This design was run with modified .lib files in place of the original ASAP7 PDK's. Gate delays, capacitances and power were changed (see the excerpt below), so these are not the results of the original ASAP7. The PDK's .lef, .gds and wire RC files are unchanged.

**src/rtl/valid_generator_mii_if.sv**
```systemverilog
// FIFO read-port and AXI-Stream master signal bundle for valid_generator_mii.
// The master modport is the controller's view; slave is the FIFO/sink side.
interface valid_generator_mii_if #(
  parameter int DATA_WIDTH = 64
);
  localparam int KEEP_WIDTH = DATA_WIDTH / 8;
  localparam int FIFO_WIDTH = DATA_WIDTH + KEEP_WIDTH + 1;

  logic                  empty_flag;
  logic                  rd_rst_busy;
  logic                  rd_en;
  logic [FIFO_WIDTH-1:0] fifo_dout;
  logic                  m_axis_tvalid;
  logic                  m_axis_tready;
  logic [DATA_WIDTH-1:0] m_axis_tdata;
  logic [KEEP_WIDTH-1:0] m_axis_tkeep;
  logic                  m_axis_tlast;
  logic [15:0]           frame_count;

  modport master (
    input  empty_flag, rd_rst_busy, fifo_dout, m_axis_tready,
    output rd_en, m_axis_tvalid, m_axis_tdata, m_axis_tkeep, m_axis_tlast, frame_count
  );

  modport slave (
    output empty_flag, rd_rst_busy, fifo_dout, m_axis_tready,
    input  rd_en, m_axis_tvalid, m_axis_tdata, m_axis_tkeep, m_axis_tlast, frame_count
  );
endinterface

```
**src/rtl/valid_generator_mii.sv**
```systemverilog
// Read-side controller for the MII-to-AXIS CDC FIFO: pops {tlast,tkeep,tdata} words,
// hides the one-cycle FIFO read latency in a 3-entry buffer and drives an AXIS master.
module valid_generator_mii #(
  parameter  int DATA_WIDTH = 64,
  localparam int KEEP_WIDTH = DATA_WIDTH / 8,
  localparam int FIFO_WIDTH = DATA_WIDTH + KEEP_WIDTH + 1
) (
  input  logic                 axis_aclk,
  input  logic                 axis_aresetn,
  valid_generator_mii_if.master bus
);

  logic [FIFO_WIDTH-1:0] fifo_buf_q [3];
  logic [1:0]            wr_ptr_q, rd_ptr_q;
  logic [1:0]            occ_q, occ_d;
  logic                  inflight_q;
  logic                  run_q;
  logic [15:0]           frame_cnt_q;

  logic                  pop;
  logic                  rd_en_c;
  logic [FIFO_WIDTH-1:0] head;

  function automatic logic [1:0] ptr_inc(input logic [1:0] p);
    return (p == 2'd2) ? 2'd0 : p + 2'd1;
  endfunction

  // run_q holds rd_en low throughout reset, since occ/inflight alone would allow a read.
  always_comb begin
    head    = fifo_buf_q[rd_ptr_q];
    pop     = (occ_q != 2'd0) && bus.m_axis_tready;
    rd_en_c = run_q && !bus.empty_flag && !bus.rd_rst_busy &&
              (({1'b0, occ_q} + {2'b00, inflight_q}) < 3'd3);
    occ_d   = occ_q + {1'b0, inflight_q} - {1'b0, pop};
  end

  assign bus.rd_en         = rd_en_c;
  assign bus.m_axis_tvalid = (occ_q != 2'd0);
  assign bus.m_axis_tdata  = head[DATA_WIDTH-1:0];
  assign bus.m_axis_tkeep  = head[DATA_WIDTH +: KEEP_WIDTH];
  assign bus.m_axis_tlast  = head[FIFO_WIDTH-1];
  assign bus.frame_count   = frame_cnt_q;

  always_ff @(posedge axis_aclk or negedge axis_aresetn) begin
    if (!axis_aresetn) begin
      for (int unsigned i = 0; i < 3; i++) fifo_buf_q[i] <= '0;
      wr_ptr_q    <= '0;
      rd_ptr_q    <= '0;
      occ_q       <= '0;
      inflight_q  <= 1'b0;
      run_q       <= 1'b0;
      frame_cnt_q <= '0;
    end else begin
      run_q      <= 1'b1;
      inflight_q <= rd_en_c;
      occ_q      <= occ_d;
      if (inflight_q) begin
        fifo_buf_q[wr_ptr_q] <= bus.fifo_dout;
        wr_ptr_q             <= ptr_inc(wr_ptr_q);
      end
      if (pop) begin
        rd_ptr_q <= ptr_inc(rd_ptr_q);
        if (head[FIFO_WIDTH-1]) frame_cnt_q <= frame_cnt_q + 16'd1;
      end
    end
  end

endmodule

```
**src/flat_wrapper.sv**
```systemverilog
// flat-port wrapper written by rule: the top's interface ports become plain ports
module valid_generator_mii_flat 
#(
  parameter  int DATA_WIDTH = 64,
  localparam int KEEP_WIDTH = DATA_WIDTH / 8,
  localparam int FIFO_WIDTH = DATA_WIDTH + KEEP_WIDTH + 1
)
  (axis_aclk, axis_aresetn, bus_empty_flag, bus_rd_rst_busy, bus_fifo_dout, bus_m_axis_tready, bus_rd_en, bus_m_axis_tvalid, bus_m_axis_tdata, bus_m_axis_tkeep, bus_m_axis_tlast, bus_frame_count);
  valid_generator_mii_if #(.DATA_WIDTH(DATA_WIDTH)) bus_i ();
  input  logic axis_aclk;
  input  logic axis_aresetn;
  input wire logic [$bits(bus_i.empty_flag)-1:0] bus_empty_flag;
  input wire logic [$bits(bus_i.rd_rst_busy)-1:0] bus_rd_rst_busy;
  input wire logic [$bits(bus_i.fifo_dout)-1:0] bus_fifo_dout;
  input wire logic [$bits(bus_i.m_axis_tready)-1:0] bus_m_axis_tready;
  output wire logic [$bits(bus_i.rd_en)-1:0] bus_rd_en;
  output wire logic [$bits(bus_i.m_axis_tvalid)-1:0] bus_m_axis_tvalid;
  output wire logic [$bits(bus_i.m_axis_tdata)-1:0] bus_m_axis_tdata;
  output wire logic [$bits(bus_i.m_axis_tkeep)-1:0] bus_m_axis_tkeep;
  output wire logic [$bits(bus_i.m_axis_tlast)-1:0] bus_m_axis_tlast;
  output wire logic [$bits(bus_i.frame_count)-1:0] bus_frame_count;
  assign bus_i.empty_flag = bus_empty_flag;
  assign bus_i.rd_rst_busy = bus_rd_rst_busy;
  assign bus_i.fifo_dout = bus_fifo_dout;
  assign bus_i.m_axis_tready = bus_m_axis_tready;
  assign bus_rd_en = bus_i.rd_en;
  assign bus_m_axis_tvalid = bus_i.m_axis_tvalid;
  assign bus_m_axis_tdata = bus_i.m_axis_tdata;
  assign bus_m_axis_tkeep = bus_i.m_axis_tkeep;
  assign bus_m_axis_tlast = bus_i.m_axis_tlast;
  assign bus_frame_count = bus_i.frame_count;
  valid_generator_mii #(.DATA_WIDTH(DATA_WIDTH)) u_core (.axis_aclk(axis_aclk), .axis_aresetn(axis_aresetn), .bus(bus_i));
endmodule
```
**config.mk**
```make
export PLATFORM = asap7
export DESIGN_NAME = valid_generator_mii_flat
export DESIGN_NICKNAME = d
export VERILOG_FILES = /design/src/rtl/valid_generator_mii_if.sv /design/src/rtl/valid_generator_mii.sv /design/src/flat_wrapper.sv
export SDC_FILE = /design/constraint.sdc
export NUM_CORES = 1
export LEC_CHECK = 0
export BC_NLDM_LIB_FILES = /design/modified/asap7sc7p5t_AO_RVT_FF_nldm_211120.lib /design/modified/asap7sc7p5t_INVBUF_RVT_FF_nldm_220122.lib /design/modified/asap7sc7p5t_OA_RVT_FF_nldm_211120.lib /design/modified/asap7sc7p5t_SIMPLE_RVT_FF_nldm_211120.lib /design/modified/asap7sc7p5t_SEQ_RVT_FF_nldm_220123.lib
export BUFFER_PORTS_ARGS = -buffer_cell BUFx2_ASAP7_75t_R
export CAP_MARGIN = 20
export CORE_MARGIN = 1
export CORE_UTILIZATION = 25
export CORNER = BC
export DETAILED_ROUTE_END_ITERATION = 8
export GPL_TIMING_DRIVEN = 0
export PLACE_DENSITY = 0.43
export SYNTH_ARGS = -nofsm -noshare
export SYNTH_HDL_FRONTEND = slang
export SYNTH_SLANG_ARGS = --single-unit
export TNS_END_PERCENT = 100
```
**constraint.sdc**
```tcl
# times in ps, capacitances in fF
create_clock -name axis_aclk -period 220 [get_ports axis_aclk]
set_input_delay 44 -clock axis_aclk [delete_from_list [all_inputs] [get_ports axis_aclk]]
set_output_delay 44 -clock axis_aclk [all_outputs]
set_load 5 [all_outputs]
```
**asap7_excerpts/config.mk**
```make
# Some lines of asap7/config.mk
# A value set with ?= is a default, which the design's own settings replace.
export DONT_USE_CELLS          = *x1p*_ASAP7* *xp*_ASAP7*
export DONT_USE_CELLS          += SDF* ICG*
export IO_PLACER_H             ?= M4
export IO_PLACER_V             ?= M5
export MIN_ROUTING_LAYER       ?= M2
export MIN_CLK_ROUTING_LAYER   ?= M4
export MAX_ROUTING_LAYER       ?= M7
```
**asap7_excerpts/tech.lef**
```lef
# Some lines of asap7/lef/asap7_tech_1x_201209.lef
LAYER M2
  TYPE ROUTING ;
  DIRECTION HORIZONTAL ;
  WIDTH 0.018 ;
  PITCH 0.045 0.036 ;
END M2
LAYER M3
  TYPE ROUTING ;
  DIRECTION VERTICAL ;
  PITCH 0.036 ;
  WIDTH 0.018 ;
END M3
LAYER M4
  TYPE ROUTING ;
  DIRECTION HORIZONTAL ;
  PITCH 0.048 ;
  WIDTH 0.024 ;
END M4
LAYER M5
  TYPE ROUTING ;
  DIRECTION VERTICAL ;
  PITCH 0.048 ;
  WIDTH 0.024 ;
END M5
LAYER M6
  TYPE ROUTING ;
  DIRECTION HORIZONTAL ;
  PITCH 0.064 ;
  WIDTH 0.032 ;
END M6
LAYER M7
  TYPE ROUTING ;
  DIRECTION VERTICAL ;
  PITCH 0.064 ;
  WIDTH 0.032 ;
  TYPE ROUTING ;
  DIRECTION VERTICAL ;
END M7
# Some lines of asap7/lef/asap7sc7p5t_28_R_1x_220121a.lef
SITE asap7sc7p5t
  CLASS CORE ;
  SIZE 0.054 BY 0.270 ;
END asap7sc7p5t
```
**asap7_excerpts/setRC.tcl**
```tcl
# Some lines of asap7/setRC.tcl
# kohm/um and fF/um, for estimates until the routed wires are extracted.
set_layer_rc -layer M2 -resistance 4.62311E-02 -capacitance 1.84542E-01
set_layer_rc -layer M3 -resistance 3.63251E-02 -capacitance 1.53955E-01
set_layer_rc -layer M4 -resistance 2.03083E-02 -capacitance 1.89434E-01
set_layer_rc -layer M5 -resistance 1.93005E-02 -capacitance 1.71593E-01
set_layer_rc -layer M6 -resistance 1.18619E-02 -capacitance 1.76146E-01
set_layer_rc -layer M7 -resistance 1.25311E-02 -capacitance 1.47030E-01
set_wire_rc -signal -resistance 3.23151E-02 -capacitance 1.73323E-01
set_wire_rc -clock -resistance 5.13971E-02 -capacitance 1.44549E-01
```
**asap7_excerpts/modified/cells.lib**
```liberty
/* modified .lib: these are not the original PDK's values */
/* Excerpt of the modified library that the flow read. Cells: for some kinds of gate, the type with
   the most total area after synthesis of the first run. It also covers part of the worst setup path
   after layout of the first run. Some of that path's arcs have their delay table, with only the
   index points near the path's slews and loads. Further tables are examples, with their first few
   index points only. Units and nominal conditions, the same in each file, are given once.
   Everything else is left out. */
/* /design/modified/asap7sc7p5t_AO_RVT_FF_nldm_211120.lib (modified) */
library (asap7sc7p5t_AO_RVT_FF_nldm_211120) {
  delay_model : table_lookup;
  capacitive_load_unit (1,ff);
  leakage_power_unit : "1pW";
  time_unit : "1ps";
  voltage_unit : "1V";
  nom_voltage : 0.77;
  lu_table_template (delay_template_7x7_x1) {
    variable_1 : input_net_transition;
    variable_2 : total_output_net_capacitance;
  }
  power_lut_template (power_template_7x7_x1) {
    variable_1 : input_transition_time;
    variable_2 : total_output_net_capacitance;
  }
  cell (AO21x1_ASAP7_75t_R) {
    area : 0.08748;
    leakage_power () {
      value : 210.779;
    }
    pin (Y) {
      direction : output;
      function : "(A1 * A2) + (B)";
      max_capacitance : 46.08;
      timing () {
        related_pin : "A1";
        timing_sense : positive_unate;
        timing_type : combinational;
        cell_fall (delay_template_7x7_x1) {
          index_1 ("20, 40");
          index_2 ("0.72, 1.44");
          values ( \
            "10.803, 12.0794", \
            "13.2439, 14.549" \
          );
        }
      }
      internal_power () {
        related_pin : "B";
        when : "(!A1 * !A2)";
        rise_power (power_template_7x7_x1) {
          index_1 ("5, 10, 20");
          index_2 ("0.72, 1.44");
          values ( \
            "0.115844, 0.121293", \
            "0.110281, 0.114766", \
            "0.107024, 0.111089" \
          );
        }
      }
    }
    pin (A1) {
      direction : input;
      capacitance : 0.626208;
    }
    pin (A2) {
      direction : input;
      capacitance : 0.640515;
    }
    pin (B) {
      direction : input;
      capacitance : 0.640808;
    }
  }
}
/* /design/modified/asap7sc7p5t_INVBUF_RVT_FF_nldm_220122.lib (modified) */
library (asap7sc7p5t_INVBUF_RVT_FF_nldm_211120) {
  lu_table_template (delay_template_7x7_x1) {
    variable_1 : input_net_transition;
    variable_2 : total_output_net_capacitance;
  }
  cell (BUFx2_ASAP7_75t_R) {
    area : 0.0729;
    leakage_power () {
      value : 105.244;
    }
    pin (Y) {
      direction : output;
      function : "A";
      max_capacitance : 92.16;
      timing () {
        related_pin : "A";
        timing_sense : positive_unate;
        timing_type : combinational;
        cell_rise (delay_template_7x7_x1) {
          index_1 ("10, 20, 40");
          index_2 ("1.44, 2.88, 5.76, 11.52");
          values ( \
            "8.9125, 10.3428, 12.887, 17.6973", \
            "10.6068, 12.0281, 14.5659, 19.3756", \
            "12.907, 14.3741, 16.9202, 21.7758" \
          );
        }
      }
    }
    pin (A) {
      direction : input;
      capacitance : 0.611665;
    }
  }
  cell (INVx1_ASAP7_75t_R) {
    area : 0.04374;
    leakage_power () {
      value : 72.408;
    }
    pin (Y) {
      direction : output;
      function : "!A";
      max_capacitance : 46.08;
      timing () {
        related_pin : "A";
        timing_sense : negative_unate;
        timing_type : combinational;
        cell_fall (delay_template_7x7_x1) {
          index_1 ("10, 20");
          index_2 ("0.72, 1.44");
          values ( \
            "3.42805, 4.60329", \
            "4.31601, 5.89292" \
          );
        }
      }
    }
    pin (A) {
      direction : input;
      capacitance : 0.60167;
    }
  }
}
/* /design/modified/asap7sc7p5t_OA_RVT_FF_nldm_211120.lib (modified) */
library (asap7sc7p5t_OA_RVT_FF_nldm_211120) {
  lu_table_template (delay_template_7x7_x1) {
    variable_1 : input_net_transition;
    variable_2 : total_output_net_capacitance;
  }
  cell (OAI21x1_ASAP7_75t_R) {
    area : 0.11664;
    leakage_power () {
      value : 239.01;
    }
    pin (Y) {
      direction : output;
      function : "(!A1 * !A2) + (!B)";
      max_capacitance : 46.08;
      timing () {
        related_pin : "A2";
        timing_sense : negative_unate;
        timing_type : combinational;
        cell_rise (delay_template_7x7_x1) {
          index_1 ("5, 10");
          index_2 ("0.72, 1.44");
          values ( \
            "5.03084, 6.27026", \
            "5.80598, 7.06299" \
          );
        }
      }
    }
    pin (A1) {
      direction : input;
      capacitance : 1.36313;
    }
    pin (A2) {
      direction : input;
      capacitance : 1.18681;
    }
    pin (B) {
      direction : input;
      capacitance : 1.51678;
    }
  }
}
/* /design/modified/asap7sc7p5t_SIMPLE_RVT_FF_nldm_211120.lib (modified) */
library (asap7sc7p5t_SIMPLE_RVT_FF_nldm_250407) {
  lu_table_template (delay_template_7x7) {
    variable_1 : input_net_transition;
    variable_2 : total_output_net_capacitance;
  }
  power_lut_template (power_template_7x7) {
    variable_1 : input_transition_time;
    variable_2 : total_output_net_capacitance;
  }
  cell (AND2x2_ASAP7_75t_R) {
    area : 0.08748;
    cell_leakage_power : 201.057;
    leakage_power () {
      value : 201.057;
    }
    pin (Y) {
      direction : output;
      function : "(A * B)";
      max_capacitance : 92.16;
      timing () {
        related_pin : "A";
        timing_sense : positive_unate;
        timing_type : combinational;
        cell_rise (delay_template_7x7) {
          index_1 ("5, 10, 20");
          index_2 ("1.44, 2.88");
          values ( \
            "9.52887, 11.1605", \
            "10.1649, 11.795", \
            "11.3, 12.9387" \
          );
        }
      }
    }
    pin (A) {
      direction : input;
      capacitance : 0.469387;
    }
    pin (B) {
      direction : input;
      capacitance : 0.478919;
    }
  }
  cell (NAND2x1_ASAP7_75t_R) {
    area : 0.08748;
    cell_leakage_power : 134.362;
    leakage_power () {
      value : 134.362;
    }
    pin (Y) {
      direction : output;
      function : "(!A) + (!B)";
      max_capacitance : 46.08;
      timing () {
        related_pin : "A";
        timing_sense : negative_unate;
        timing_type : combinational;
        cell_rise (delay_template_7x7) {
          index_1 ("5, 10");
          index_2 ("0.72, 1.44, 2.88");
          values ( \
            "3.79992, 4.78103, 6.68816", \
            "4.60305, 5.59002, 7.51013" \
          );
        }
      }
    }
    pin (A) {
      direction : input;
      capacitance : 1.23004;
    }
    pin (B) {
      direction : input;
      capacitance : 1.23183;
    }
  }
  cell (NOR2x1_ASAP7_75t_R) {
    area : 0.08748;
    cell_leakage_power : 122.022;
    leakage_power () {
      value : 122.022;
    }
    pin (Y) {
      direction : output;
      function : "(!A * !B)";
      max_capacitance : 46.08;
      timing () {
        related_pin : "A";
        timing_sense : negative_unate;
        timing_type : combinational;
        cell_rise (delay_template_7x7) {
          index_1 ("5, 10, 20");
          index_2 ("0.72, 1.44, 2.88");
          values ( \
            "4.11866, 5.26536, 7.50816", \
            "4.85846, 6.04176, 8.29578", \
            "5.81156, 7.22238, 9.72696" \
          );
        }
      }
      internal_power () {
        related_pin : "B";
        rise_power (power_template_7x7) {
          index_1 ("5, 10, 20");
          index_2 ("0.72, 1.44, 2.88");
          values ( \
            "0.582777, 0.596245, 0.607077", \
            "0.567803, 0.578972, 0.593691", \
            "0.565157, 0.570824, 0.580211" \
          );
        }
      }
    }
    pin (A) {
      direction : input;
      capacitance : 1.13302;
    }
    pin (B) {
      direction : input;
      capacitance : 1.14836;
    }
  }
  cell (OR3x1_ASAP7_75t_R) {
    area : 0.08748;
    cell_leakage_power : 135.42;
    leakage_power () {
      value : 135.42;
    }
    pin (Y) {
      direction : output;
      function : "(A) + (B) + (C)";
      max_capacitance : 46.08;
      timing () {
        related_pin : "A";
        timing_sense : positive_unate;
        timing_type : combinational;
        cell_rise (delay_template_7x7) {
          index_1 ("5, 10, 20");
          index_2 ("0.72, 1.44, 2.88");
          values ( \
            "8.68741, 10.4975, 13.8902", \
            "9.91121, 11.7236, 15.1229", \
            "11.5828, 13.4213, 16.8671" \
          );
        }
      }
    }
    pin (A) {
      direction : input;
      capacitance : 0.555641;
    }
    pin (B) {
      direction : input;
      capacitance : 0.521209;
    }
    pin (C) {
      direction : input;
      capacitance : 0.549328;
    }
  }
  cell (TIEHIx1_ASAP7_75t_R) {
    area : 0.04374;
    cell_leakage_power : 1.15025;
    leakage_power () {
      value : 1.15025;
    }
    pin (H) {
      direction : output;
      function : "1";
    }
  }
  cell (XNOR2x2_ASAP7_75t_R) {
    area : 0.16038;
    cell_leakage_power : 242.353;
    leakage_power () {
      value : 242.353;
    }
    pin (Y) {
      direction : output;
      function : "(A * B) + (!A * !B)";
      max_capacitance : 92.16;
      timing () {
        related_pin : "A";
        timing_sense : non_unate;
        timing_type : combinational;
        cell_rise (delay_template_7x7) {
          index_1 ("5, 10, 20");
          index_2 ("1.44, 2.88");
          values ( \
            "13.6853, 15.1818", \
            "14.4479, 15.9479", \
            "15.7825, 17.2806" \
          );
        }
      }
    }
    pin (A) {
      direction : input;
      capacitance : 1.04977;
    }
    pin (B) {
      direction : input;
      capacitance : 0.98391;
    }
  }
}
/* /design/modified/asap7sc7p5t_SEQ_RVT_FF_nldm_220123.lib (modified) */
library (asap7sc7p5t_SEQ_RVT_FF_nldm_220123) {
  lu_table_template (delay_template_7x7) {
    variable_1 : input_net_transition;
    variable_2 : total_output_net_capacitance;
  }
  power_lut_template (passive_power_template_7x1) {
    variable_1 : input_transition_time;
  }
  cell (DFFASRHQNx1_ASAP7_75t_R) {
    area : 0.37908;
    leakage_power () {
      value : 295.54;
    }
    pin (QN) {
      direction : output;
      function : "IQN";
      max_capacitance : 46.08;
      timing () {
        related_pin : "CLK";
        timing_sense : non_unate;
        timing_type : rising_edge;
        cell_rise (delay_template_7x7) {
          index_1 ("5, 10");
          index_2 ("2.88, 5.76");
          values ( \
            "29.1724, 35.2695", \
            "30.135, 36.2309" \
          );
        }
      }
    }
    pin (CLK) {
      direction : input;
      capacitance : 0.558499;
      internal_power () {
        when : "(!D * !RESETN * !SETN * !QN)";
        rise_power (passive_power_template_7x1) {
          index_1 ("5, 10");
          values ( \
            "0.498405, 0.491193" \
          );
        }
      }
    }
    pin (D) {
      direction : input;
      capacitance : 0.692006;
    }
    pin (RESETN) {
      direction : input;
      capacitance : 0.891229;
    }
    pin (SETN) {
      direction : input;
      capacitance : 1.29255;
    }
    ff (IQN,IQNN) {
      clear : "!SETN";
      clocked_on : "CLK";
      next_state : "!D";
      preset : "!RESETN";
    }
  }
}
```
(results with the modified .lib)
# Cells and area after synthesis of the first run, for the excerpt's cell types
[synth_cells_by_type]
columns = ["cell_type", "n", "area_um2"]
rows = [
  ["DFFASRHQNx1", 243, 92.116],
  ["AO21x1", 256, 22.395],
  ["NOR2x1", 182, 15.921],
  ["NAND2x1", 79, 6.911],
  ["AND2x2", 74, 6.474],
  ["BUFx2", 87, 6.342],
  ["OAI21x1", 37, 4.316],
  ["OR3x1", 40, 3.499],
  ["INVx1", 62, 2.712],
  ["XNOR2x2", 13, 2.085],
  ["TIEHIx1", 1, 0.044],
  ["other types (12)", 68, 7.771],
  ["total", 1142, 170.586],
]

# Worst setup path after layout of the first run, arc by arc
# Loads are pin plus wire capacitance. Wire resistance can move a delay away from a plain table lookup.
[layout_launch]
path_type = "register to output"
launch_clk_at_ps = 39.9
[layout_path_arcs]
columns = ["cell_type", "pins", "edges", "input_wire_delay_ps", "input_slew_ps", "output_load_fF", "arc_delay_ps", "t_out_ps"]
rows = [
  ["DFFASRHQNx1", "CLK to QN", "rise to rise", 0.0, 9.5, 3.21, 30.5, 70.5],
  ["INVx1", "A to Y", "rise to fall", 0.4, 18.9, 1.33, 5.5, 76.3],
  ["BUFx2", "A to Y", "fall to fall", 0.1, 6.6, 12.30, 16.1, 92.6],
  ["BUFx2", "A to Y", "fall to fall", 1.6, 23.1, 9.85, 17.6, 111.7],
  ["BUFx2", "A to Y", "fall to fall", 0.3, 18.9, 9.46, 15.6, 127.6],
  ["AO21x1", "A1 to Y", "fall to fall", 4.0, 22.0, 1.41, 12.2, 143.8],
  ["OAI21x1", "A2 to Y", "fall to rise", 0.2, 6.3, 0.99, 5.7, 149.6],
  ["BUFx2", "A to Y", "rise to rise", 0.2, 11.3, 5.41, 12.5, 162.3],
]
[layout_path_end]
arrival_ps = 162.9
required_time_ps = 176.0
path_slack_ps = 13.1

(results with the modified .lib)
==> key figures, run 1 <==
Hold path
  • Type of the most critical hold path: input pin to flip-flop
  • Min-Delay Path Depth: 2

Layout
  • Share of post-route cells with drive strength above 1: 0.238
  • Most frequent cells in the layout: 256 x AO21x1_ASAP7_75t_R, 253 x BUFx2_ASAP7_75t_R, 244 x TIEHIx1_ASAP7_75t_R
  • Count of nets after finishing: 1650
  • Finished Layout Cells: 1820
  • Number of fillers in the final layout: 3329
  • Finished Core Util: 0.306
  • Area occupied by registers: 92.1 um^2
  • Commonest non-fill, non-tap cell in the layout: AO21x1_ASAP7_75t_R
  • Antenna diode count: 0
  • Area occupied by multi-input gates: 69.4 um^2
  • Synthesis-to-layout area growth: 21.4%

Worst setup path
  • Crit path max-delay cell type: DFFASRHQNx1_ASAP7_75t_R
  • Worst-path cell chain: INVx1 > BUFx2 > BUFx2 > BUFx2 > AO21x1 > OAI21x1 > BUFx2
  • Reg2Reg Depth: 5
  • Worst Setup End Kind: output port
  • Launching element type of the critical path: flip-flop
  • Sum of buffers and inverters on the critical path: 5
  • Required arrival time at the worst endpoint: 176 ps
  • Critical path's largest stage delay: 31 ps
  • Largest fanout on the critical path: 10
  • Arrival time at the worst endpoint: 163 ps
  • Family with the most delay on the worst path: buffers and inverters
  • Type of the worst setup path: flip-flop to output port
  • Worst path depth: 7
  • Cell repeated most along the worst path: BUFx2_ASAP7_75t_R

Floorplanning
  • Width of the die: 28.1 um
  • Effective utilization at floorplan: 0.252
  • Core region area: 676 um^2
  • Overall die area: 791 um^2
  • Vert. Die Dim: 28.1 um
  • Number of rows in the core area: 96
  • I/O pins: 169

Yosys
  • Syn_area_per_cell: 0.149 um^2
  • Predominant post-synthesis flop cell: DFFASRHQNx1_ASAP7_75t_R
  • Sequential fraction of the synthesis area: 0.540
  • Post-synth top area share: 0.540
  • Post-synth top area cell: DFFASRHQNx1_ASAP7_75t_R
  • Synth unique cells: 23
  • Number of synthesis warnings: 1
  • Total of flip-flops plus latches after synthesis: 243
  • Summed instance area of the synthesized netlist: 171 um^2
  • Async set or reset register ratio after synthesis: 1.00
  • Number of standard cells after synthesis: 1142
  • Most area-consuming cells after synthesis: DFFASRHQNx1_ASAP7_75t_R 54%, AO21x1_ASAP7_75t_R 13%, NOR2x1_ASAP7_75t_R 9.3%

Global route
  • Combined global-route utilization of all metal layers: 0.0710
  • Maximum number of pins on one net before global-route repair: 86
  • Residual overflow from global routing: 0
  • First-pass GRT wire length: 6.99 mm
  • Number of global-route vias before repair: 11200

Routing
  • Routed M2 length: 2.04 mm
  • Initial DRC count: 268
  • Detailed-routing iteration count for the pre-antenna-repair pass: 3
  • Residual DRC count: 0
  • Wirelength, routed: 4.78 mm
  • Detail-routed net length per standard cell: 2.62 um
  • Count of vias placed by the detailed router: 12200
  • Post-route antenna net violation count: 0
  • M4 wire length: 337 um
  • Detail Route M3 WL: 2.18 mm
  • Via density: 6.71

Timing
  • Final hold violation count: 0
  • Max Clk Rate: 4.83 GHz
  • Actual transition at the worst max-transition pin: 280 ps
  • Final number of max-transition violations: 0
  • Worst-case setup margin in the final layout: 13.1 ps
  • Clock period minus worst slack: 207 ps
  • Relative slew slack: 0.125
  • Setup violations, final: 0
  • Sum of negative setup slack: 0 ps
  • Share of the clock period used by the worst path: 0.940
  • Worst-case clock skew: 4.23 ps
  • Unrepaired setup endpoints after global routing: no
  • Final Hold Slack: 7.90 ps

Placed design
  • DP HPWL: 3.19 mm
  • Port bufs: 167
  • Number of placed instances with taps included: 1795
  • GP Congestion: 0.551
  • Pre-CTS WS: 33.9 ps

Run status
  • Result of the run: complete, no violations

Clock network
  • Cells resized by post-CTS repair: 1
  • Clock root buffer: BUFx8_ASAP7_75t_R
  • Number of buffers on the longest clock path: 3
  • Later-pin clock latency in the skew report: 41 ps
  • Post-CTS setup repair buffer count: 0
  • # hold bufs at CTS: 0
  • Clock transition time at the flip-flop clock pins of the worst setup and hold paths: 17 ps
  • Number of H-tree levels: 1
  • TritonCTS clock tree: built
  • Number of clock sinks: 243
  • Number of buffers created by CTS: 16

Power
  • Static leakage: 0.178 uW
  • Largest vdd supply drop: 0.00929 V
  • Power density over the cells: 50800 nW/um^2

Flow run
  • Number of maximum-capacitance constraint violations: 0
worst reg2reg max path, delay by kind of cell, from the launching register on:
family | cells | stage delay [ps]
AND/OR/NAND/NOR | 4 | 141
flip-flops | 1 | 31
XOR/XNOR | 1 | 6
cell type report:
type | instances | share of cell area
Clock buffer | 19 | 0.0269
Clock inverter | 6 | 0.00204
Buffer | 87 | 0.0306
Inverter | 62 | 0.0132
Multi-Input combinational cell | 749 | 0.335
Tap cell | 241 | 0.0339
Tie cell | 244 | 0.0515
Sequential cell | 243 | 0.445
Timing Repair Buffer | 169 | 0.0620
stage by stage:
stage / total power, uW / area [um^2]
floorplan: 8100 / 181
global placement: 9200 / 200
detailed placement: 9190 / 201
CTS: 10600 / 207
global route: 10900 / 207
finish: 10500 / 207
where the power goes:
group          total (uW)  switching (uW)  internal [uW]  leakage [uW]
Combinational        4530            2500           2030         0.129
Clock                1410             674            737       0.00735
Sequential           4580             566           4010        0.0420
Total               10500            3740           6780         0.178
routing by layer:
layer  track usage  vias to the layer above  share of wire
M1               -                     4395              -
M2           0.174                     7131           0.43
M3           0.136                      568           0.46
M4          0.0189                      118          0.071
M5          0.0205                        0          0.046
M6               0                        0              0
M7               0                        -              0
cell usage after synthesis (4+ instances only):
cell type                  n
AND2x2_ASAP7_75t_R        74
AO21x1_ASAP7_75t_R       256
AO32x1_ASAP7_75t_R        38
BUFx2_ASAP7_75t_R         87
DFFASRHQNx1_ASAP7_75t_R  243
INVx1_ASAP7_75t_R         62
NAND2x1_ASAP7_75t_R       79
NOR2x1_ASAP7_75t_R       182
OA21x2_ASAP7_75t_R         4
OAI21x1_ASAP7_75t_R       37
OR3x1_ASAP7_75t_R         40
OR4x1_ASAP7_75t_R          7
OR5x1_ASAP7_75t_R          6
XNOR2x2_ASAP7_75t_R       13
worst paths after layout:
| check | to | slack (ps) | startpoint |
|---|---|---|---|
| min | u_core.fifo_buf_q[59] | 8 | bus_fifo_dout[59] |
| min in group asynchronous | u_core.fifo_buf_q[121] | 15 | axis_aresetn |
| max in group asynchronous | u_core.fifo_buf_q[154] | 61 | axis_aresetn |
| max reg2reg | u_core.bus.frame_count[15] | 31 | u_core.bus.frame_count[2] |
| min reg2reg | u_core.bus.frame_count[15] | 25 | u_core.bus.frame_count[15] |
| max | bus_m_axis_tkeep[0] | 13 | u_core.rd_ptr_q[0] |
registers in the layout (all words and copies together), names as in the netlist:
register,flops
u_core.fifo_buf_q,219
u_core.rd_ptr_q,2
u_core.inflight_q,1
u_core.bus.frame_count,16
u_core.run_q,1
u_core.wr_ptr_q,2
u_core.occ_q,2
cells by family (layout without fill, tap and decap cells):
family                    count (synthesis)  in the layout  share of synthesized area
xor gates and xnor gates                 14             14                     0.0132
and+or+nand+nor                         396            396                      0.205
other                                     1            244                   0.000256
DFF                                     243            243                      0.540
buffers and inverters                   149            343                     0.0531
AOI/OAI and AO/OA                       339            339                      0.188
(Power assumes the default switching activity.)
==> run 2, diff against run 1 <==
--- a/config.mk
+++ b/config.mk
@@ -13,6 +13,7 @@
 export CORNER = BC
 export DETAILED_ROUTE_END_ITERATION = 8
 export GPL_TIMING_DRIVEN = 0
+export MAX_ROUTING_LAYER = M5
 export PLACE_DENSITY = 0.43
 export SYNTH_ARGS = -nofsm -noshare
 export SYNTH_HDL_FRONTEND = slang
==> constraint.sdc (replaced) <==
# times in ps, capacitances in fF
create_clock -name axis_aclk -period 240 [get_ports axis_aclk]
set_input_delay 48 -clock axis_aclk [delete_from_list [all_inputs] [get_ports axis_aclk]]
set_output_delay 48 -clock axis_aclk [all_outputs]
set_load 5 [all_outputs]
(results with the modified .lib)
==> key figures, run 2 (synthesis gave the netlist of run 1 again) <==
Run status
  • Result of the run: complete, no violations

Floorplanning
  • Number of rows in the core area: 96
  • Core region area: 676 um^2
  • I/O pins: 169
  • Width of the die: 28.1 um
  • Vert. Die Dim: 28.1 um
  • Overall die area: 791 um^2
  • Effective utilization at floorplan: 0.252

Worst setup path
  • Largest fanout on the critical path: 10
  • Launching element type of the critical path: flip-flop
  • Type of the worst setup path: flip-flop to output port
  • Worst Setup End Kind: output port
  • Required arrival time at the worst endpoint: 192 ps
  • Arrival time at the worst endpoint: 171 ps

Timing
  • Final number of max-transition violations: 0
  • Share of the clock period used by the worst path: 0.914
  • Worst-case clock skew: 4.44 ps
  • Max Clk Rate: 4.56 GHz
  • Final hold violation count: 0
  • Actual transition at the worst max-transition pin: 282 ps
  • Clock period minus worst slack: 219 ps
  • Setup violations, final: 0
  • Relative slew slack: 0.120
  • Unrepaired setup endpoints after global routing: no
  • Worst-case setup margin in the final layout: 20.6 ps

Routing
  • Post-route antenna net violation count: 0
  • Detail Route M3 WL: 2.18 mm
  • M4 wire length: 298 um
  • Detail-routed net length per standard cell: 2.63 um
  • Count of vias placed by the detailed router: 12200
  • Wirelength, routed: 4.78 mm
  • Routed M2 length: 2.07 mm
  • Residual DRC count: 0
  • Initial DRC count: 277
  • Via density: 6.70
  • Detailed-routing iteration count for the pre-antenna-repair pass: 4

Placed design
  • GP Congestion: 0.585
  • Number of placed instances with taps included: 1795
  • Placed cell area: 201 um^2
  • Pre-CTS WS: 53.9 ps
  • DP HPWL: 3.19 mm
  • Port bufs: 167

Clock network
  • Later-pin clock latency in the skew report: 41 ps
  • # hold bufs at CTS: 0
  • TritonCTS clock tree: built
  • Post-CTS setup repair buffer count: 0
  • Number of clock sinks: 243
  • Number of buffers created by CTS: 16
  • Clock transition time at the flip-flop clock pins of the worst setup and hold paths: 17 ps
  • Number of buffers on the longest clock path: 3
  • Cells resized by post-CTS repair: 0
  • Number of H-tree levels: 1
  • Clock root buffer: BUFx8_ASAP7_75t_R

Layout
  • Largest register FFs: 219
  • Most frequent cells in the layout: 256 x AO21x1_ASAP7_75t_R, 253 x BUFx2_ASAP7_75t_R, 244 x TIEHIx1_ASAP7_75t_R
  • Final std cell area, no fill: 207 um^2
  • Share of post-route cells with drive strength above 1: 0.237
  • Finished Layout Cells: 1820
  • Antenna diode count: 0
  • Number of fillers in the final layout: 3330
  • Commonest non-fill, non-tap cell in the layout: AO21x1_ASAP7_75t_R
  • Most flop-heavy register: u_core.fifo_buf_q
  • Synthesis-to-layout area growth: 21.4%
  • Count of nets after finishing: 1650

Power
  • Clock share of power: 0.134
  • Static leakage: 0.178 uW
  • Fraction of power spent switching nets: 0.356
  • Switching power total: 3430 uW
  • Part of the power in combinational logic: 0.431
  • Largest vdd supply drop: 0.00847 V
  • Internal power consumption: 6210 uW
  • Sequential cell fraction of total power: 0.435
  • Power density over the cells: 46600 nW/um^2

Flow run
  • Number of maximum-capacitance constraint violations: 0

Global route
  • Number of global-route vias before repair: 11200
  • Maximum number of pins on one net before global-route repair: 86
  • Combined global-route utilization of all metal layers: 0.0925
  • First-pass GRT wire length: 6.99 mm
  • Residual overflow from global routing: 0

Hold path
  • Type of the most critical hold path: input pin to flip-flop
run 2: cell types whose count changed in the layout (fill, tap and decap cells not counted):
| cell | delta |
|---|---|
| INVx1_ASAP7_75t_R | +1 |
| INVx2_ASAP7_75t_R | -1 |
run 2: worst paths after layout:
path | start | endpoint | slack [ps] | cells past startpoint
max reg2reg | u_core.bus.frame_count[2] | u_core.bus.frame_count[15] | 52 | 5
max | u_core.rd_ptr_q[1] | bus_m_axis_tdata[7] | 21 | 6
min | bus_fifo_dout[39] | u_core.fifo_buf_q[112] | 12 | 2
min in group asynchronous | axis_aresetn | u_core.fifo_buf_q[121] | 16 | 1
max in group asynchronous | axis_aresetn | u_core.fifo_buf_q[154] | 55 | 2
min reg2reg | u_core.bus.frame_count[15] | u_core.bus.frame_count[15] | 25 | 2
run 2: critical path, cell delays in order, from the launching register on:
cell	delay (ps)
DFFASRHQNx1_ASAP7_75t_R	30
INVx1_ASAP7_75t_R	20
AND2x2_ASAP7_75t_R	18
BUFx2_ASAP7_75t_R	13
BUFx2_ASAP7_75t_R	15
AO32x1_ASAP7_75t_R	16
BUFx2_ASAP7_75t_R	12
run 2: metrics by stage:
step	hold slack (ps)	setup TNS [ps]	total power [uW]	utilization
2_1_floorplan	26.4	0	7420	-
3_3_place_gp	24.5	-9730	8440	0.296
3_5_place_dp	24.6	0	8420	0.297
4_1_cts	11.3	0	9730	0.306
5_1_grt	9.85	0	9960	0.306
6_report	12.5	0	9640	0.306
run 2: power by group through the flow:
| stage | registers [uW] | logic [uW] | clock network [uW] |
|---|---|---|---|
| after global routing | 4240 | 4360 | 1370 |
| after detailed placement | 4230 | 4190 | 0 |
| final | 4200 | 4150 | 1300 |
| after floorplan | 4180 | 3240 | 0 |
| after CTS | 4200 | 4210 | 1320 |
| after global placement | 4250 | 4190 | 0 |
run 2: routing by layer:
layer,global-route usage,vias up,part of all wire
M7,-,-,0
M6,-,0,0
M5,0.0206,0,0.047
M4,0.0167,122,0.062
M3,0.136,553,0.46
M2,0.176,7133,0.43
M1,-,4395,-
run 2: final cells by class:
| type | instances | area [um^2] | share of cell area |
|---|---|---|---|
| plain buffers | 87 | 6.34 | 0.0306 |
| tie cells | 244 | 10.7 | 0.0515 |
| flip-flops and latches | 243 | 92.1 | 0.445 |
| well taps | 241 | 7.03 | 0.0339 |
| multi-input cells | 749 | 69.4 | 0.335 |
| repair buffers | 169 | 12.8 | 0.0620 |
| inverters | 62 | 2.71 | 0.0131 |
| clock buffers | 19 | 5.57 | 0.0269 |
| clock inverters | 6 | 0.423 | 0.00204 |
==> run 3, diff against run 2 <==
--- a/config.mk
+++ b/config.mk
@@ -8,6 +8,7 @@
 export BC_NLDM_LIB_FILES = /design/modified/asap7sc7p5t_AO_RVT_FF_nldm_211120.lib /design/modified/asap7sc7p5t_INVBUF_RVT_FF_nldm_220122.lib /design/modified/asap7sc7p5t_OA_RVT_FF_nldm_211120.lib /design/modified/asap7sc7p5t_SIMPLE_RVT_FF_nldm_211120.lib /design/modified/asap7sc7p5t_SEQ_RVT_FF_nldm_220123.lib
 export BUFFER_PORTS_ARGS = -buffer_cell BUFx2_ASAP7_75t_R
 export CAP_MARGIN = 20
+export CORE_ASPECT_RATIO = 0.75
 export CORE_MARGIN = 1
 export CORE_UTILIZATION = 25
 export CORNER = BC
==> constraint.sdc (replaced) <==
# times in ps, capacitances in fF
create_clock -name axis_aclk -period 240 [get_ports axis_aclk]
set_input_delay 48 -clock axis_aclk [delete_from_list [all_inputs] [get_ports axis_aclk]]
set_output_delay 48 -clock axis_aclk [all_outputs]
set_load 1 [all_outputs]
(results with the modified .lib)
==> key figures, run 3 (synthesis gave the netlist of run 1 again) <==
Worst setup path
  • Crit path max-delay cell type: DFFASRHQNx1_ASAP7_75t_R
  • Cell repeated most along the worst path: BUFx2_ASAP7_75t_R
  • Launching element type of the critical path: flip-flop
  • Reg2Reg Depth: 5
  • Largest fanout on the critical path: 10
  • Worst-path cell chain: INVx1 > AND2x2 > BUFx2 > BUFx2 > AO32x1 > BUFx2
  • Sum of buffers and inverters on the critical path: 4
  • Required arrival time at the worst endpoint: 192 ps
  • Worst path depth: 6
  • Startpoint of the most critical register-to-register path: u_core.bus.frame_count[2]
  • Critical Path Sink: bus_m_axis_tdata[4]
  • Type of the worst setup path: flip-flop to output port
  • Family with the most delay on the worst path: buffers and inverters
  • RR Endpoint: u_core.bus.frame_count[15]
  • Critical path's largest stage delay: 29 ps
  • Worst Setup End Kind: output port
  • Register-to-register setup slack: 50 ps
  • Arrival time at the worst endpoint: 165 ps
  • CP Launch Point: u_core.rd_ptr_q[1]

Clock network
  • Clock root buffer: BUFx8_ASAP7_75t_R
  • Number of clock sinks: 243
  • Clock transition time at the flip-flop clock pins of the worst setup and hold paths: 13 ps
  • Number of buffers created by CTS: 15
  • Number of buffers on the longest clock path: 3
  • # hold bufs at CTS: 0
  • TritonCTS clock tree: built
  • Number of H-tree levels: 1
  • Cells resized by post-CTS repair: 0
  • Post-CTS setup repair buffer count: 0
  • Later-pin clock latency in the skew report: 40 ps

Timing
  • Final hold violation count: 0
  • Setup violations, final: 0
  • Worst-case clock skew: 4.23 ps
  • Final Hold Slack: 15.6 ps
  • Final number of max-transition violations: 0
  • Actual transition at the worst max-transition pin: 263 ps
  • Unrepaired setup endpoints after global routing: no
  • Max Clk Rate: 4.69 GHz
  • Share of the clock period used by the worst path: 0.888
  • Worst-case setup margin in the final layout: 26.9 ps
  • Clock period minus worst slack: 213 ps
  • Relative slew slack: 0.179

Run status
  • Result of the run: complete, no violations

Flow run
  • Number of maximum-capacitance constraint violations: 0

Routing
  • Wirelength, routed: 4.87 mm
  • Residual DRC count: 0
  • Detail-routed net length per standard cell: 2.73 um
  • M4 wire length: 383 um
  • Detail Route M3 WL: 2.12 mm
  • Via density: 6.84
  • Routed M2 length: 2.19 mm
  • Initial DRC count: 244
  • Count of vias placed by the detailed router: 12200
  • Detailed-routing iteration count for the pre-antenna-repair pass: 4
  • Post-route antenna net violation count: 0

Placed design
  • GP Congestion: 0.570
  • Pre-CTS WS: 53.2 ps
  • Port bufs: 167
  • Placed cell area: 200 um^2
  • DP HPWL: 3.29 mm

Global route
  • Combined global-route utilization of all metal layers: 0.0944
  • Number of global-route vias before repair: 11100
  • First-pass GRT wire length: 7.10 mm
  • Maximum number of pins on one net before global-route repair: 82
  • Residual overflow from global routing: 0

Layout
  • Most flop-heavy register: u_core.fifo_buf_q
  • Antenna diode count: 0
  • Share of post-route cells with drive strength above 1: 0.235
  • Number of fillers in the final layout: 3246
  • Final std cell area, no fill: 205 um^2
  • Most frequent cells in the layout: 256 x AO21x1_ASAP7_75t_R, 253 x BUFx2_ASAP7_75t_R, 244 x TIEHIx1_ASAP7_75t_R
  • Finished Core Util: 0.304
  • Commonest non-fill, non-tap cell in the layout: AO21x1_ASAP7_75t_R
  • Largest register FFs: 219
  • Synthesis-to-layout area growth: 20.4%
  • Count of nets after finishing: 1650

Floorplanning
  • I/O pins: 169
  • Effective utilization at floorplan: 0.253
  • Width of the die: 32.2 um
  • Number of rows in the core area: 83
  • Core region area: 675 um^2
  • Overall die area: 792 um^2
  • Vert. Die Dim: 24.6 um

Hold path
  • Type of the most critical hold path: input pin to flip-flop

Power
  • Static leakage: 0.177 uW
  • Largest vdd supply drop: 0.00931 V
  • Power density over the cells: 43100 nW/um^2
  • Total power draw: 8850 uW
[run 3: cell count changes in the layout (fill, tap and decap cells not counted), sizes merged]
cell  previous run  this run
BUF            275       274
[run 3: worst min-delay path by stage]
| stage | startpoint | cells past startpoint | slack (ps) | to |
|---|---|---|---|---|
| floorplan | u_core.bus.frame_count[15] | 2 | 25 | u_core.bus.frame_count[15] |
| detailed placement | u_core.bus.frame_count[15] | 2 | 25 | u_core.bus.frame_count[15] |
| global placement | u_core.bus.frame_count[15] | 2 | 25 | u_core.bus.frame_count[15] |
| CTS | bus_fifo_dout[15] | 2 | 12 | u_core.fifo_buf_q[161] |
| finish | bus_fifo_dout[38] | 2 | 16 | u_core.fifo_buf_q[38] |
| global route | bus_fifo_dout[62] | 2 | 11 | u_core.fifo_buf_q[62] |
[run 3: metal layers]
layer  up-vias  part of all wire  global-route usage
M1        4394                 -                   -
M2        7075              0.45               0.189
M3         615              0.44               0.130
M4         135             0.079              0.0216
M5           0             0.037              0.0164
M6           0                 0                   -
M7           -                 0                   -
[run 3: power by group]
part	internal, uW	total (uW)	switching, uW	leakage [uW]
Sequential	3680	4200	521	0.0420
Clock	551	1140	589	0.00590
Combinational	1840	3520	1670	0.129
[run 3: through the flow]
step,cells,setup TNS [ps]
floorplan,1385,0
global placement,1760,-10433
detailed placement,1763,0
CTS,1786,0
global route,1786,0
finish,1786,0
[run 3: final cells by class]
type | instances | area (um^2) | area share
inverters | 62 | 2.71 | 0.0132
flip-flops and latches | 243 | 92.1 | 0.448
plain buffers | 87 | 6.34 | 0.0309
well taps | 208 | 6.07 | 0.0295
repair buffers | 170 | 13.2 | 0.0641
tie cells | 244 | 10.7 | 0.0520
multi-input cells | 749 | 69.4 | 0.338
clock buffers | 17 | 4.61 | 0.0224
clock inverters | 6 | 0.335 | 0.00163
